File: config.mk
export PLATFORM = asap7
export DESIGN_NAME = cursor_ctrl_flat
export DESIGN_NICKNAME = d
export VERILOG_FILES = /design/src/rtl/cursor_ctrl_if.sv /design/src/rtl/cursor_ctrl.sv /design/src/flat_wrapper.sv
export SDC_FILE = /design/constraint.sdc
export NUM_CORES = 1
export LEC_CHECK = 0
export BUFFER_PORTS_ARGS = -buffer_cell BUFx2_ASAP7_75t_R
export CELL_PAD_IN_SITES_DETAIL_PLACEMENT = 1
export CELL_PAD_IN_SITES_GLOBAL_PLACEMENT = 1
export CORE_MARGIN = 1
export CORE_UTILIZATION = 48
export CORNER = TC
export CTS_CLUSTER_DIAMETER = 50
export CTS_CLUSTER_SIZE = 10
export DETAILED_ROUTE_END_ITERATION = 16
export PLACE_DENSITY_LB_ADDON = 0.08
export SYNTH_ARGS = -nofsm -noshare
export SYNTH_HDL_FRONTEND = slang
export SYNTH_SLANG_ARGS = --single-unit
File: constraint.sdc
# times in ps, capacitances in fF
create_clock -name clk -period 911 [get_ports clk]
set_input_delay 45.55 -clock clk [delete_from_list [all_inputs] [get_ports clk]]
set_output_delay 45.55 -clock clk [all_outputs]
set_load 10 [all_outputs]
File: src/rtl/cursor_ctrl_if.sv
// Joystick-in / cursor-out bundle between the SPI reader, cursor_ctrl and the sprite renderer.
interface cursor_ctrl_if #(
    parameter int unsigned JW = 10,
    parameter int unsigned PW = 10
);
    logic          tick;
    logic          recenter;
    logic          enable;
    logic [JW-1:0] joy_x;
    logic [JW-1:0] joy_y;
    logic [PW-1:0] dot_x;
    logic [PW-1:0] dot_y;
    logic [3:0]    at_edge;
    logic          moving;

    modport master (
        output tick, recenter, enable, joy_x, joy_y,
        input  dot_x, dot_y, at_edge, moving
    );

    modport slave (
        input  tick, recenter, enable, joy_x, joy_y,
        output dot_x, dot_y, at_edge, moving
    );
endinterface

File: src/rtl/cursor_ctrl.sv
// Joystick-to-cursor controller: zone decode, per-axis hold acceleration, clamped position update per tick edge.
module cursor_ctrl #(
    parameter int unsigned JW          = 10,
    parameter int unsigned PW          = 10,
    parameter int unsigned X_MIN       = 574,
    parameter int unsigned X_MAX       = 734,
    parameter int unsigned Y_MIN       = 71,
    parameter int unsigned Y_MAX       = 471,
    parameter int unsigned X_INIT      = 724,
    parameter int unsigned Y_INIT      = 171,
    parameter int unsigned TH_FAR_LO   = 150,
    parameter int unsigned TH_NEAR_LO  = 400,
    parameter int unsigned TH_NEAR_HI  = 600,
    parameter int unsigned TH_FAR_HI   = 850,
    parameter int unsigned STEP_SLOW   = 10,
    parameter int unsigned STEP_FAST   = 20,
    parameter int unsigned ACCEL_TICKS = 8,
    parameter int unsigned STEP_MAX    = 40,
    parameter bit          X_INV       = 1'b1,
    parameter bit          Y_INV       = 1'b0
) (
    input logic          clk,
    input logic          clr_n,
    cursor_ctrl_if.slave bus
);
    localparam int unsigned SW       = PW + 1;
    localparam int unsigned HW       = $clog2(ACCEL_TICKS + 1);
    localparam int unsigned ACC_SLOW = (2 * STEP_SLOW > STEP_MAX) ? STEP_MAX : 2 * STEP_SLOW;
    localparam int unsigned ACC_FAST = (2 * STEP_FAST > STEP_MAX) ? STEP_MAX : 2 * STEP_FAST;

    if (!(X_MIN <= X_INIT && X_INIT <= X_MAX && Y_MIN <= Y_INIT && Y_INIT <= Y_MAX &&
          STEP_MAX >= STEP_FAST && STEP_FAST >= STEP_SLOW && STEP_SLOW > 0)) begin : g_param_err
        $error("cursor_ctrl: illegal bound/init or step parameter set");
    end

    typedef enum logic [1:0] {ST_IDLE = 2'd0, ST_RUN = 2'd1, ST_ACCEL = 2'd2} state_t;

    // axis index 0 = x, 1 = y
    state_t             r_state [2];
    state_t             w_state_nxt [2];
    logic [HW-1:0]      r_hold [2];
    logic [HW-1:0]      w_hold_nxt [2];
    logic signed [1:0]  r_dir [2];
    logic signed [1:0]  w_dir_nxt [2];
    logic [PW-1:0]      r_pos [2];
    logic [PW-1:0]      w_pos_nxt [2];
    logic               r_tick_d;
    logic               r_moving;
    logic               w_moving_nxt;
    logic               w_upd;
    logic [JW-1:0]      w_sample [2];
    logic [PW-1:0]      w_min [2];
    logic [PW-1:0]      w_max [2];
    logic [PW-1:0]      w_init [2];
    logic               w_inv [2];
    logic signed [1:0]  w_dir [2];
    logic               w_fast [2];
    logic [SW-1:0]      w_step [2];
    logic signed [SW-1:0] w_sum [2];

    assign w_sample[0] = bus.joy_x;
    assign w_sample[1] = bus.joy_y;
    assign w_min[0]    = PW'(X_MIN);
    assign w_min[1]    = PW'(Y_MIN);
    assign w_max[0]    = PW'(X_MAX);
    assign w_max[1]    = PW'(Y_MAX);
    assign w_init[0]   = PW'(X_INIT);
    assign w_init[1]   = PW'(Y_INIT);
    assign w_inv[0]    = X_INV;
    assign w_inv[1]    = Y_INV;

    assign w_upd = bus.tick & ~r_tick_d & bus.enable & ~bus.recenter;

    // Zone decode: direction (sign-flipped by INV) and fast/slow band per axis.
    always_comb begin
        for (int a = 0; a < 2; a++) begin
            w_dir[a]  = 2'sd0;
            w_fast[a] = 1'b0;
            if (w_sample[a] < JW'(TH_FAR_LO)) begin
                w_dir[a]  = -2'sd1;
                w_fast[a] = 1'b1;
            end else if (w_sample[a] < JW'(TH_NEAR_LO)) begin
                w_dir[a]  = -2'sd1;
            end else if (w_sample[a] > JW'(TH_FAR_HI)) begin
                w_dir[a]  = 2'sd1;
                w_fast[a] = 1'b1;
            end else if (w_sample[a] > JW'(TH_NEAR_HI)) begin
                w_dir[a]  = 2'sd1;
            end
            if (w_inv[a]) begin
                w_dir[a] = -w_dir[a];
            end
        end
    end

    // FSM state register: state, hold count and last direction per axis.
    always_ff @(posedge clk or negedge clr_n) begin
        if (!clr_n) begin
            for (int a = 0; a < 2; a++) begin
                r_state[a] <= ST_IDLE;
                r_hold[a]  <= '0;
                r_dir[a]   <= 2'sd0;
            end
        end else begin
            for (int a = 0; a < 2; a++) begin
                r_state[a] <= w_state_nxt[a];
                r_hold[a]  <= w_hold_nxt[a];
                r_dir[a]   <= w_dir_nxt[a];
            end
        end
    end

    // FSM next state: a reversal restarts the hold count, same direction counts up to saturation.
    always_comb begin
        for (int a = 0; a < 2; a++) begin
            w_state_nxt[a] = r_state[a];
            w_hold_nxt[a]  = r_hold[a];
            w_dir_nxt[a]   = r_dir[a];
            if (!bus.enable || bus.recenter) begin
                w_state_nxt[a] = ST_IDLE;
                w_hold_nxt[a]  = '0;
                w_dir_nxt[a]   = 2'sd0;
            end else if (w_upd) begin
                if (w_dir[a] == 2'sd0) begin
                    w_state_nxt[a] = ST_IDLE;
                    w_hold_nxt[a]  = '0;
                    w_dir_nxt[a]   = 2'sd0;
                end else begin
                    if (r_state[a] == ST_IDLE || w_dir[a] != r_dir[a]) begin
                        w_hold_nxt[a] = HW'(1);
                    end else if (r_hold[a] < HW'(ACCEL_TICKS)) begin
                        w_hold_nxt[a] = r_hold[a] + HW'(1);
                    end
                    w_dir_nxt[a]   = w_dir[a];
                    w_state_nxt[a] = (w_hold_nxt[a] >= HW'(ACCEL_TICKS)) ? ST_ACCEL : ST_RUN;
                end
            end
        end
    end

    // FSM outputs: step size from band and current state, clamped next position and moving flag.
    always_comb begin
        w_moving_nxt = 1'b0;
        for (int a = 0; a < 2; a++) begin
            w_step[a]    = '0;
            w_sum[a]     = '0;
            w_pos_nxt[a] = r_pos[a];
            if (r_state[a] == ST_ACCEL && w_dir[a] == r_dir[a]) begin
                w_step[a] = w_fast[a] ? SW'(ACC_FAST) : SW'(ACC_SLOW);
            end else begin
                w_step[a] = w_fast[a] ? SW'(STEP_FAST) : SW'(STEP_SLOW);
            end
            w_sum[a] = $signed({1'b0, r_pos[a]}) +
                       ((w_dir[a] == 2'sd1) ? $signed(w_step[a]) : -$signed(w_step[a]));
            if (bus.recenter) begin
                w_pos_nxt[a] = w_init[a];
            end else if (w_upd && w_dir[a] != 2'sd0) begin
                if (w_sum[a] > $signed({1'b0, w_max[a]})) begin
                    w_pos_nxt[a] = w_max[a];
                end else if (w_sum[a] < $signed({1'b0, w_min[a]})) begin
                    w_pos_nxt[a] = w_min[a];
                end else begin
                    w_pos_nxt[a] = w_sum[a][PW-1:0];
                end
            end
            if (w_upd && w_pos_nxt[a] != r_pos[a]) begin
                w_moving_nxt = 1'b1;
            end
        end
    end

    // Datapath registers; tick_d resets high so a tick held through reset is not an edge.
    always_ff @(posedge clk or negedge clr_n) begin
        if (!clr_n) begin
            r_pos[0] <= PW'(X_INIT);
            r_pos[1] <= PW'(Y_INIT);
            r_tick_d <= 1'b1;
            r_moving <= 1'b0;
        end else begin
            r_pos[0] <= w_pos_nxt[0];
            r_pos[1] <= w_pos_nxt[1];
            r_tick_d <= bus.tick;
            r_moving <= w_moving_nxt;
        end
    end

    assign bus.dot_x   = r_pos[0];
    assign bus.dot_y   = r_pos[1];
    assign bus.moving  = r_moving;
    assign bus.at_edge = {r_pos[1] == PW'(Y_MAX), r_pos[1] == PW'(Y_MIN),
                          r_pos[0] == PW'(X_MAX), r_pos[0] == PW'(X_MIN)};
endmodule

File: src/flat_wrapper.sv
// flat-port wrapper written by rule: the top's interface ports become plain ports
module cursor_ctrl_flat 
#(
    parameter int unsigned JW          = 10,
    parameter int unsigned PW          = 10,
    parameter int unsigned X_MIN       = 574,
    parameter int unsigned X_MAX       = 734,
    parameter int unsigned Y_MIN       = 71,
    parameter int unsigned Y_MAX       = 471,
    parameter int unsigned X_INIT      = 724,
    parameter int unsigned Y_INIT      = 171,
    parameter int unsigned TH_FAR_LO   = 150,
    parameter int unsigned TH_NEAR_LO  = 400,
    parameter int unsigned TH_NEAR_HI  = 600,
    parameter int unsigned TH_FAR_HI   = 850,
    parameter int unsigned STEP_SLOW   = 10,
    parameter int unsigned STEP_FAST   = 20,
    parameter int unsigned ACCEL_TICKS = 8,
    parameter int unsigned STEP_MAX    = 40,
    parameter bit          X_INV       = 1'b1,
    parameter bit          Y_INV       = 1'b0
)
  (clk, clr_n, bus_tick, bus_recenter, bus_enable, bus_joy_x, bus_joy_y, bus_dot_x, bus_dot_y, bus_at_edge, bus_moving);
  cursor_ctrl_if #(.JW(JW), .PW(PW)) bus_i ();
  input logic clk;
  input logic clr_n;
  input wire logic [$bits(bus_i.tick)-1:0] bus_tick;
  input wire logic [$bits(bus_i.recenter)-1:0] bus_recenter;
  input wire logic [$bits(bus_i.enable)-1:0] bus_enable;
  input wire logic [$bits(bus_i.joy_x)-1:0] bus_joy_x;
  input wire logic [$bits(bus_i.joy_y)-1:0] bus_joy_y;
  output wire logic [$bits(bus_i.dot_x)-1:0] bus_dot_x;
  output wire logic [$bits(bus_i.dot_y)-1:0] bus_dot_y;
  output wire logic [$bits(bus_i.at_edge)-1:0] bus_at_edge;
  output wire logic [$bits(bus_i.moving)-1:0] bus_moving;
  assign bus_i.tick = bus_tick;
  assign bus_i.recenter = bus_recenter;
  assign bus_i.enable = bus_enable;
  assign bus_i.joy_x = bus_joy_x;
  assign bus_i.joy_y = bus_joy_y;
  assign bus_dot_x = bus_i.dot_x;
  assign bus_dot_y = bus_i.dot_y;
  assign bus_at_edge = bus_i.at_edge;
  assign bus_moving = bus_i.moving;
  cursor_ctrl #(.JW(JW), .PW(PW), .X_MIN(X_MIN), .X_MAX(X_MAX), .Y_MIN(Y_MIN), .Y_MAX(Y_MAX), .X_INIT(X_INIT), .Y_INIT(Y_INIT), .TH_FAR_LO(TH_FAR_LO), .TH_NEAR_LO(TH_NEAR_LO), .TH_NEAR_HI(TH_NEAR_HI), .TH_FAR_HI(TH_FAR_HI), .STEP_SLOW(STEP_SLOW), .STEP_FAST(STEP_FAST), .ACCEL_TICKS(ACCEL_TICKS), .STEP_MAX(STEP_MAX), .X_INV(X_INV), .Y_INV(Y_INV)) u_core (.clk(clk), .clr_n(clr_n), .bus(bus_i));
endmodule
; After elaboration in Yosys (flattened, before gate mapping)
; Cells that the tools add are included.
[totals]
output_inout_bits = 25
register_bits = 38
[classes]
n_mux = 62
order_cmp = 16
bitwise_logic = 5
add_sub_neg = 7
eq_ne = 14
n_reduce_logical = 17
[ops]
columns = cell, n
row1 = 2-to-1 mux 10 bit, 8
row2 = 2-to-1 mux 4 bit, 16
row3 = 2-to-1 mux 11 bit, 4
row4 = "greater-than comparator 10 bit, second input constant", 4
row5 = 2-to-1 mux 2 bit, 20
row6 = adder 11 bit, 2
row7 = negation 11 bit, 2
row8 = "== test 10 bit, second input constant", 2
row9 = "< comparator 10 x 8 -> 1 bit, second input constant", 2
row10 = "< comparator 10 x 9 -> 1 bit, second input constant", 2
row11 = inequality test 10 bit, 2
row12 = 2-to-1 mux 6 bit, 2
row13 = "greater-than comparator 11 x 10 -> 1 bit, second input constant", 1
row14 = "greater-than comparator 11 bit, second input constant", 1
row15 = "< comparator 11 bit, second input constant", 1
row16 = "< comparator 11 x 8 -> 1 bit, second input constant", 1
row17 = "== test 10 x 7 -> 1 bit, second input constant", 1
row18 = "== test 10 x 9 -> 1 bit, second input constant", 1
row19 = 2-to-1 mux 1 bit, 10
row20 = 2-to-1 mux 5 bit, 2
row21 = "adder 4 x 1 -> 4 bit, second input constant", 2
row22 = "== test 2 bit, second input constant", 4
row23 = ">= comparator 4 bit, second input constant", 2
row24 = zero test 2 bit, 4
row25 = 10 further kinds, 25

; Longest topological paths before layout
; Gate-level depths: netlist of run 1.
[depth]
ltp_word = 21
ltp_mapped = 20
mapped_depth_nobuf = 18

; Least setup slack after synthesis of run 1
; Ideal clock, no wire load.
[synth_timing]
kind = register to register
start = register, netlist name u_core.r_hold[7]
end = register u_core.r_moving, in the netlist u_core.bus.moving
setup_slack_ps = 253.5
synth_period_minus_slack_ps = 657.5
setup_ps = 8.8
stages_incl_launch_ff = 21
arrival_ps = 648.7
path_cell_list = DFFASRHQNx1 BUFx3 INVx1 AND4x1 AND5x1 OR3x1 NAND2x1 OA21x2 FAx1 OA21x2 AO21x1 NAND2x1 AO221x1 OR3x1 OA211x2 OR4x1 BUFx6f AO21x1 OR5x1 OR4x1 OA31x2
[synth_rtl]
columns = element, line
row1 = "end signal, assigned", cursor_ctrl.sv:183  ; r_moving <= w_moving_nxt;
row2 = "end, declared", cursor_ctrl.sv:48  ; logic r_moving;

==> reports/qor.yml, run 1 <==
power.density_mw_per_mm2: 1922
relSlewSlack: 0.4132
yosysTopAreaCellShare: 0.1947
ys.flop_type: "DFFASRHQNx1"
synth_warnings: 1
drc: 0
clk_latency_ps: 56
p_sw_frac: 0.4338
drive_gt1_frac: 0.3439
htreeDepth: 2
power_frac_comb: 0.545
syn_avg_cell_area_um2: 0.1230
viasPerCell: 8.089
p_leak_nw: 60.14
worstPathMaxFanout: 9
final_net_count: 657
switchingPower_uw: 63.55
total_power_uw: 146.5
first_pass_iters: 4
synth_most_common_cell: "INVx1"
grt_setup_unrepaired: "false"
wl_m3_um: 823
clk_pin_slew_ps: 24
drtIter0Drc: 91
clkSinkCount: 36
yosysTopAreaCell: "DFFASRHQNx1"
reg2regPathDepth: 18
place_inst: 710
holdPathStages: 2
internal_power_uw: 82.88
p_seq_frac: 0.239
fin_worst_skew_ps: 3.586
diodes: 0
min_path_type: "input port to flop"
yosys.cell_types.count: 49
fin_crit_ps: 730.4
period_share: 0.8018
required_ps: 963
ys_ff_latch: 36
antenna_left: 0
path_class: "flop to flop"
overflow: 0
yosysSeqAreaShare: 0.1947
fmax_ghz: 1.369
grt_max_degree: 37
reg2reg_from: "u_core.r_hold[7]"
synth_area_um2: 70.09
clockBufferDepth: 2
rows: 44
yosys-top-cells-count: "INVx1, AO21x1, AND2x2"
outcome: "completed"
top_level_ports: 50
gp_congestion: 0.5329
vias: 5816
ir_drop_uv: 827.8
core-area_um2: 143.1
placed_cell_area_um2: 75.29
netlist_instances: 570
die_w_um: 14.08
nFillCells: 1063
clockPowerShare: 0.216
portBuffers: 49
critPathLaunchType: "flop"
synthToLayoutAreaGrowth_pct: 8.737
wl_m4_um: 109
worstSetupEndpointType: "flop"
dieArea_um2: 198.3
reg2reg_to: "u_core.bus.moving"
grt_pass1_wl_um: 2637
async_flop_share: 1.000
grt_pass1_vias: 5504
dp_hpwl_um: 1291
cts_tree: "built"
drv_slew: 0
cts-root-buf: "BUFx4"
cts_resized: 0
fin_area_um2: 76.21
setup_viol: 0
wl_per_cell_um: 2.277
rrSetupSlack_ps: 181
final-hold-violation-count: 0
grt_usage: 0.1001
ys_top_cells_by_area: "DFFASRHQNx1, XNOR2x2, AO21x1"
cts_buffers: 5
tightest_slew_ps: 187.8
wl_m2_um: 686
fin_setup_tns_ps: 0
start_util: 0.4899
maxCapViolCount: 0
wl_um: 1637
min_from: "bus_tick"
fp.dieH_um: 14.08
worstPathArrival_ps: 782
post_layout_nonfiller_instances: 719
whs_endpoint: "u_core.r_tick_d"
-- cell type report --
class | count | area (µm²) | area share
Tap cell | 88 | 2.566 | 0.03367
Clock inverter | 1 | 0.08748 | 0.001148
Clock buffer | 7 | 0.7582 | 0.009948
Timing Repair Buffer | 50 | 3.645 | 0.04783
Sequential cell | 36 | 13.65 | 0.1791
Tie cell | 36 | 1.575 | 0.02066
Multi-Input combinational cell | 451 | 51.74 | 0.6790
Inverter | 50 | 2.187 | 0.02870
-- kinds of logic after synthesis --
kind of cell / Yosys count / synth area share
adder cells (fa/ha/maj): 5 / 0.01144
XOR/XNOR: 36 / 0.08280
AND/OR/NAND/NOR: 236 / 0.3272
flip-flops: 36 / 0.1947
buffers and inverters: 82 / 0.06636
AO/OA/AOI/OAI: 174 / 0.3168
other: 1 / 0.0006241
-- per-stage QoR --
step           hold WS [ps]  utilization  setup WS [ps]
6_report              7.024       0.5327          180.6
5_1_grt               5.392       0.5327          153.0
4_1_cts               7.070       0.5327          182.2
3_5_place_dp          54.06       0.5263          157.9
3_3_place_gp          53.13       0.5263          172.9
2_1_floorplan         18.88            -          253.5
-- critical path, stage by stage, from the launching register on --
cell	delay, ps
DFFASRHQNx1	92
INVx1	41
AND4x1	37
AND5x1	48
OR3x1	32
NAND2x1	15
OA21x2	25
FAx1	37
OA21x2	34
AO21x1	23
NAND2x1	18
AO221x1	32
OR3x1	38
OA211x2	40
OR4x1	63
AO21x1	33
OR5x1	45
OR4x1	42
OA31x2	26
-- how the worst max path moves through the flow --
stage / startpoint / endpoint / slack, ps / depth (start not counted)
after global placement: bus_joy_x[4] / u_core.bus.moving / 173 / 19
final: u_core.r_hold[7] / u_core.bus.moving / 181 / 18
after CTS: u_core.r_hold[7] / u_core.bus.moving / 182 / 18
after floorplan: u_core.r_hold[7] / u_core.bus.moving / 254 / 20
after detailed placement: bus_joy_x[4] / u_core.bus.moving / 158 / 19
after global routing: u_core.r_hold[7] / u_core.bus.moving / 153 / 18
-- what timing repair did --
| action | CTS | global route |
|---|---|---|
| hold buffers | 1 | 0 |
| hold endpoints to repair | 1 | 0 |
| endpoints found under the setup margin | 0 | 0 |
| setup buffers | 0 | 0 |
-- layout by cell type (no fill, tap or decap), types with 3 or more instances in the layout --
cell type    Yosys  final
AOI21x1         10     10
AND5x1           9      9
MAJx2            3      3
OAI21x1         11     11
NAND3x1          6      6
AO21x1          46     46
OAI22x1          7      7
AO221x1          9      9
AOI211x1         8      8
AO211x2          4      4
NAND2x1         38     38
DFFASRHQNx1     36     36
OA21x2          29     29
AND4x1          25     25
AOI221x1         6      6
AND2x2          40     40
INVx1           50     50
AND3x1          27     27
AO22x1           3      3
OR2x2           10     10
XOR2x2           3      3
OR3x1           29     29
NOR2x1          12     12
OR5x1           10     10
BUFx4            0      5
AO32x1           6      6
AO31x2           5      5
XNOR2x2         31     31
OR4x1           18     18
OA211x2         13     13
OA31x2           8      8
BUFx2           27     51
NOR3x1           6      6
TIEHIx1          1     36
-- power by group through the flow --
stage          combinational, mW  clock (mW)  sequential, mW
3_5_place_dp              0.0794           0          0.0360
5_1_grt                   0.0832      0.0332          0.0351
6_report                  0.0799      0.0316          0.0350
4_1_cts                   0.0797      0.0318          0.0350
2_1_floorplan             0.0716           0          0.0341
3_3_place_gp              0.0784           0          0.0359
-- flip-flops by register name (all words and copies together), names as in the netlist --
name and flops:
u_core.r_tick_d 1, u_core.bus.dot_x 10, u_core.r_dir 4, u_core.r_state 2, u_core.bus.moving 1, u_core.bus.dot_y 10
u_core.r_hold 8
-- routing by layer --
metal,part of all wire,track usage
M2,0.42,0.2432
M3,0.50,0.2104
M4,0.067,0.01983
M5,0.010,0.008659
M6,0,0
M7,0,0
Note: power is estimated with default switching activity, not from simulation.
==> inputs of run 2 (changes only) <==
==> constraint.sdc (replaced) <==
# times in ps, capacitances in fF
create_clock -name clk -period 740 [get_ports clk]
set_input_delay 37 -clock clk [delete_from_list [all_inputs] [get_ports clk]]
set_output_delay 37 -clock clk [all_outputs]
set_load 10 [all_outputs]
==> reports/qor.yml, run 2 (same netlist as run 1, synthesis figures left out) <==
grt_setup_unrepaired: "false"
cts-root-buf: "BUFx4"
wl_um: 1675  # +2.3%
grt_usage: 0.1019  # +0.001810
path_class: "flop to flop"
fin_worst_skew_ps: 3.071  # -0.5151 ps
antenna_left: 0  # unchanged
clockBufferDepth: 2  # unchanged
fin_crit_ps: 664.1  # -66.33 ps
worstSetupEndpointType: "flop"
reg2reg_to: "u_core.bus.moving"
clkSinkCount: 36  # unchanged
rrSetupSlack_ps: 76  # -105 ps
critPathLaunchType: "flop"
overflow: 0  # unchanged
drtIter0Drc: 108  # +19%
rows: 44  # unchanged
reg2reg_from: "u_core.r_hold[3]"
ir_drop_uv: 817.6  # -1.2%
worstPathArrival_ps: 716  # -67 ps
fin_setup_tns_ps: 0  # unchanged
drive_gt1_frac: 0.3541  # +0.01024
htreeDepth: 2  # unchanged
clk_latency_ps: 56  # about the same
viasPerCell: 8.037  # -0.64%
worstPathMaxFanout: 7  # -2
cts_tree: "built"
portBuffers: 49  # unchanged
diodes: 0  # unchanged
grt_pass1_wl_um: 2674  # +1.4%
grt_max_degree: 37  # unchanged
final-hold-violation-count: 0  # unchanged
wl_m4_um: 109  # unchanged
p_leak_nw: 61.61  # +2.4%
worst_slack_ps: 75.91  # -104.7 ps
min_path_type: "input port to asynchronous set/reset pin"
relSlewSlack: 0.4169  # +0.003689
vias: 5859  # +0.74%
drv_slew: 0  # unchanged
wl_m3_um: 849  # +3.2%
fmax_ghz: 1.506  # +10%
core-area_um2: 143.1  # unchanged
dp_slack_ps: 57.79  # -100.1 ps
maxCapViolCount: 0  # unchanged
cts_buffers: 5  # unchanged
fp.dieH_um: 14.08  # unchanged
required_ps: 792  # -171 ps
power.density_mw_per_mm2: 2359  # +23%
top_level_ports: 50  # unchanged
setup_viol: 0  # unchanged
dieArea_um2: 198.3  # unchanged
final_common_cell: "BUFx2"
period_share: 0.8974  # +0.09564
total_power_uw: 181.8  # +24%
wl_per_cell_um: 2.298  # +0.92%
wl_m2_um: 696  # +1.5%
first_pass_iters: 4  # unchanged
clk_pin_slew_ps: 22  # about the same
tightest_slew_ps: 186.6  # -1.180 ps
outcome: "completed"
dp_hpwl_um: 1323  # +2.4%
gp_congestion: 0.5523  # +3.6%
drc: 0  # unchanged
grt_pass1_vias: 5407  # -1.8%
reg2regPathDepth: 17  # -1
start_util: 0.4899  # unchanged
synthToLayoutAreaGrowth_pct: 9.965
layout_common_cells: "BUFx2, INVx1, AO21x1"
final_net_count: 667  # +1.5%
die_w_um: 14.08  # unchanged
-- run 2: changes by cell type in the layout (fill, tap and decap cells not counted) --
cell	previous run	this run
BUFx2	51	52
BUFx3	0	9
-- run 2: area by class of cell --
| class | count | area [µm²] |
|---|---|---|
| flip-flops and latches | 36 | 13.65 |
| repair buffers | 60 | 4.505 |
| clock buffers | 7 | 0.7582 |
| well taps | 88 | 2.566 |
| multi-input cells | 451 | 51.74 |
| fillers | 1040 | 65.99 |
| inverters | 50 | 2.187 |
| clock inverters | 1 | 0.08748 |
| tie cells | 36 | 1.575 |
-- run 2: critical path, cell delays in order, from the launching register on --
cell	delay, ps
DFFASRHQNx1	63
INVx1	29
AND3x1	54
OA211x2	36
OAI21x1	13
NAND3x1	30
FAx1	33
OA31x2	40
OA31x2	32
AO221x1	37
OA211x2	38
OR3x2	42
AO221x1	38
OA21x2	28
OR4x1	32
OR5x1	44
OR4x1	42
OA31x2	26
-- run 2: timing repair --
| item | in CTS | in global routing |
|---|---|---|
| setup buffers | 0 | 0 |
| hold endpoints to repair | 1 | 0 |
| hold buffers | 2 | 0 |
| resized for setup | 0 | 0 |
-- run 2: how the worst max path moves through the flow --
stage                      from           endpoint  slack [ps]  depth (start not counted)
5_1_grt        u_core.r_hold[7]  u_core.bus.moving          55                         19
3_5_place_dp       bus_joy_y[9]  u_core.bus.moving          58                         18
4_1_cts        u_core.r_hold[3]  u_core.bus.moving          78                         17
6_report       u_core.r_hold[3]  u_core.bus.moving          76                         17
2_1_floorplan  u_core.r_hold[7]  u_core.bus.moving          83                         20
3_3_place_gp       bus_joy_y[9]  u_core.bus.moving          68                         18
-- run 2: where the power goes --
part           leakage [nW]  internal (mW)  switching [mW]
clock                  1.01         0.0187          0.0200
sequential             5.81         0.0396         0.00337
combinational          54.8         0.0449          0.0552
total                  61.6          0.103          0.0786
-- run 2: metal layers --
| metal | vias up | global-route usage | share of wire |
|---|---|---|---|
| M2 | 3312 | 0.2487 | 0.42 |
| M4 | 28 | 0.01963 | 0.065 |
| M5 | 0 | 0.009504 | 0.011 |
| M6 | 0 | 0 | 0 |
| M1 | 2219 | - | - |
| M3 | 300 | 0.2130 | 0.51 |
| M7 | - | 0 | 0 |
-- run 2: per-stage QoR --
step	util	instances	hold WS, ps	cell area, µm²
final	0.5387	729	6.275	77.07
after global routing	0.5387	729	7.450	77.07
after CTS	0.5387	729	8.428	77.07
after detailed placement	0.5318	719	44.89	76.08
after global placement	0.5318	719	44.57	76.08
after floorplan	-	605	10.33	71.62
==> inputs of run 3 (changes only) <==
--- a/config.mk
+++ b/config.mk
@@ -9,7 +9,7 @@
 export CELL_PAD_IN_SITES_DETAIL_PLACEMENT = 1
 export CELL_PAD_IN_SITES_GLOBAL_PLACEMENT = 1
 export CORE_MARGIN = 1
-export CORE_UTILIZATION = 48
+export CORE_UTILIZATION = 30
 export CORNER = TC
 export CTS_CLUSTER_DIAMETER = 50
 export CTS_CLUSTER_SIZE = 10
==> reports/qor.yml, run 3 (same netlist as run 1, synthesis figures left out) <==
outcome: "completed"
path_class: "flop to flop"
drtIter0Drc: 139  # +29%
grt_pass1_wl_um: 2952  # +10%
die_w_um: 17.28  # +23%
period_share: 0.9302  # +0.03279
gp_congestion: 0.5664  # +2.6%
final_net_count: 666  # -0.15%
fin_crit_ps: 688.4  # +24.27 ps
setup_viol: 0  # unchanged
tightest_slew_ps: 193.1  # +6.544 ps
ir_drop_uv: 1057  # +29%
maxCapViolCount: 0  # unchanged
worstPathArrival_ps: 740  # +24 ps
required_ps: 791  # about the same
antenna_left: 0  # unchanged
synthToLayoutAreaGrowth_pct: 10.86
fp.dieH_um: 17.28  # +23%
rrSetupSlack_ps: 52  # -24 ps
post-cts-setup-buffers: 0  # unchanged
cts_buffers: 5  # unchanged
p_leak_nw: 61.53  # -0.14%
core-area_um2: 230.2  # +61%
top_level_ports: 50  # unchanged
reg2reg_from: "u_core.r_hold[7]"
reg2regPathDepth: 18  # +1
path_cells: "INVx1 -> AND4x1 -> AND5x1 -> OR3x1 -> NAND2x1 -> OA21x2 -> FAx1 -> OA21x2 -> AO21x1 -> NAND2x1 -> AO221x1 -> OR3x1 -> OA211x2 -> OR4x1 -> AO21x1 -> OR5x1 -> OR4x1 -> OA31x2"
htreeDepth: 2  # unchanged
slowest_stage: "OR4x1"
portBuffers: 49  # unchanged
final-hold-violation-count: 0  # unchanged
worstPathMaxFanout: 8  # +1
worstSetupEndpointType: "flop"
min_path_type: "input port to asynchronous set/reset pin"
clk_latency_ps: 57  # about the same
viasPerCell: 7.702  # -4.2%
clk_pin_slew_ps: 23  # about the same
diodes: 0  # unchanged
cts-root-buf: "BUFx4"
nFillCells: 1381  # +33%
dp_hpwl_um: 1449  # +9.5%
clockBufferDepth: 2  # unchanged
cp_slowest_stage_delay_ps: 64  # about the same
vias: 5792  # -1.1%
fmax_ghz: 1.453  # -3.5%
rows: 56  # +27%
first_pass_iters: 4  # unchanged
start_util: 0.3044  # -0.1855
relSlewSlack: 0.3964  # -0.02045
power.density_mw_per_mm2: 2358  # about the same
overflow: 0  # unchanged
drc: 0  # unchanged
fin_setup_tns_ps: 0  # unchanged
grt_usage: 0.07442  # -0.02748
dieArea_um2: 298.7  # +51%
final_common_cell: "BUFx2"
critPathLaunchType: "flop"
grt_setup_unrepaired: "false"
grt_pass1_vias: 5649  # +4.5%
cts_tree: "built"
fin_worst_skew_ps: 4.157  # +1.086 ps
layout_common_cells: "BUFx2, INVx1, AO21x1"
wl_um: 1846  # +10%
dp_slack_ps: 39.85  # -17.94 ps
worst_slack_ps: 51.64  # -24.27 ps
grt_max_degree: 37  # unchanged
clkSinkCount: 36  # unchanged
reg2reg_to: "u_core.bus.moving"
cts_resized: 0  # unchanged
wl_per_cell_um: 2.455  # +6.8%
drv_slew: 0  # unchanged
drive_gt1_frac: 0.3531  # -0.001009
-- run 3: changes by cell type in the layout (fill, tap and decap cells not counted) --
cell    previous run  this run
BUFx10             0         1
BUFx3              9         8
BUFx8              1         0
INVx3              0         1
INVx4              1         0
-- run 3: worst max-delay path: cells and delay by family (launching register included) --
family                   cells  cell delay, ps
flip-flops                   1              63
buffers and inverters        1              27
AND/OR/NAND/NOR              9             340
AO/OA/AOI/OAI                7             213
adder cells (fa/ha/maj)      1              37
-- run 3: cell type report --
class | instances | area [µm²] | share of cell area
clock buffers | 7 | 0.7873 | 0.01013
clock inverters | 1 | 0.07290 | 0.0009383
inverters | 50 | 2.187 | 0.02815
multi-input cells | 451 | 51.74 | 0.6660
flip-flops and latches | 36 | 13.65 | 0.1756
well taps | 112 | 3.266 | 0.04203
tie cells | 36 | 1.575 | 0.02027
repair buffers | 59 | 4.418 | 0.05686
-- run 3: stage by stage --
step | hold WS [ps] | cell area, µm² | utilization | power, mW | std cells
final | 7.766 | 77.70 | 0.3374 | 0.1832 | 752
after global routing | 8.641 | 77.70 | 0.3374 | 0.1913 | 752
after CTS | 9.402 | 77.70 | 0.3374 | 0.1849 | 752
after detailed placement | 44.61 | 76.69 | 0.3331 | 0.1440 | 742
after global placement | 44.58 | 76.69 | 0.3331 | 0.1439 | 742
after floorplan | 10.33 | 71.62 | - | 0.1301 | 605
-- run 3: repair_timing --
action	CTS	global route
endpoints found under the hold margin	1	0
hold buffers	2	0
setup endpoints to repair	0	0
-- run 3: per-layer routing --
metal	global-route usage	vias up	wire [µm]
M7	0	-	0
M6	0	0	0
M5	0.01388	0	35
M4	0.009767	29	73
M3	0.1627	178	973
M2	0.1716	3369	765
M1	-	2216	-
-- run 3: worst max-delay path by stage --
stage	slack, ps	start	end	depth (start not counted)
final	52	u_core.r_hold[7]	u_core.bus.moving	18
after floorplan	83	u_core.r_hold[7]	u_core.bus.moving	20
after global routing	29	u_core.r_hold[7]	u_core.bus.moving	18
after CTS	54	u_core.r_hold[7]	u_core.bus.moving	18
after global placement	48	bus_joy_x[2]	u_core.bus.moving	18
after detailed placement	40	bus_joy_x[2]	u_core.bus.moving	18
-- run 3: power breakdown --
| part | internal, mW | total [mW] | switching [mW] | leakage [nW] |
|---|---|---|---|---|
| sequential | 0.0396 | 0.0431 | 0.00345 | 5.81 |
| clock | 0.0197 | 0.0403 | 0.0206 | 1.05 |
| combinational | 0.0444 | 0.0999 | 0.0554 | 54.7 |
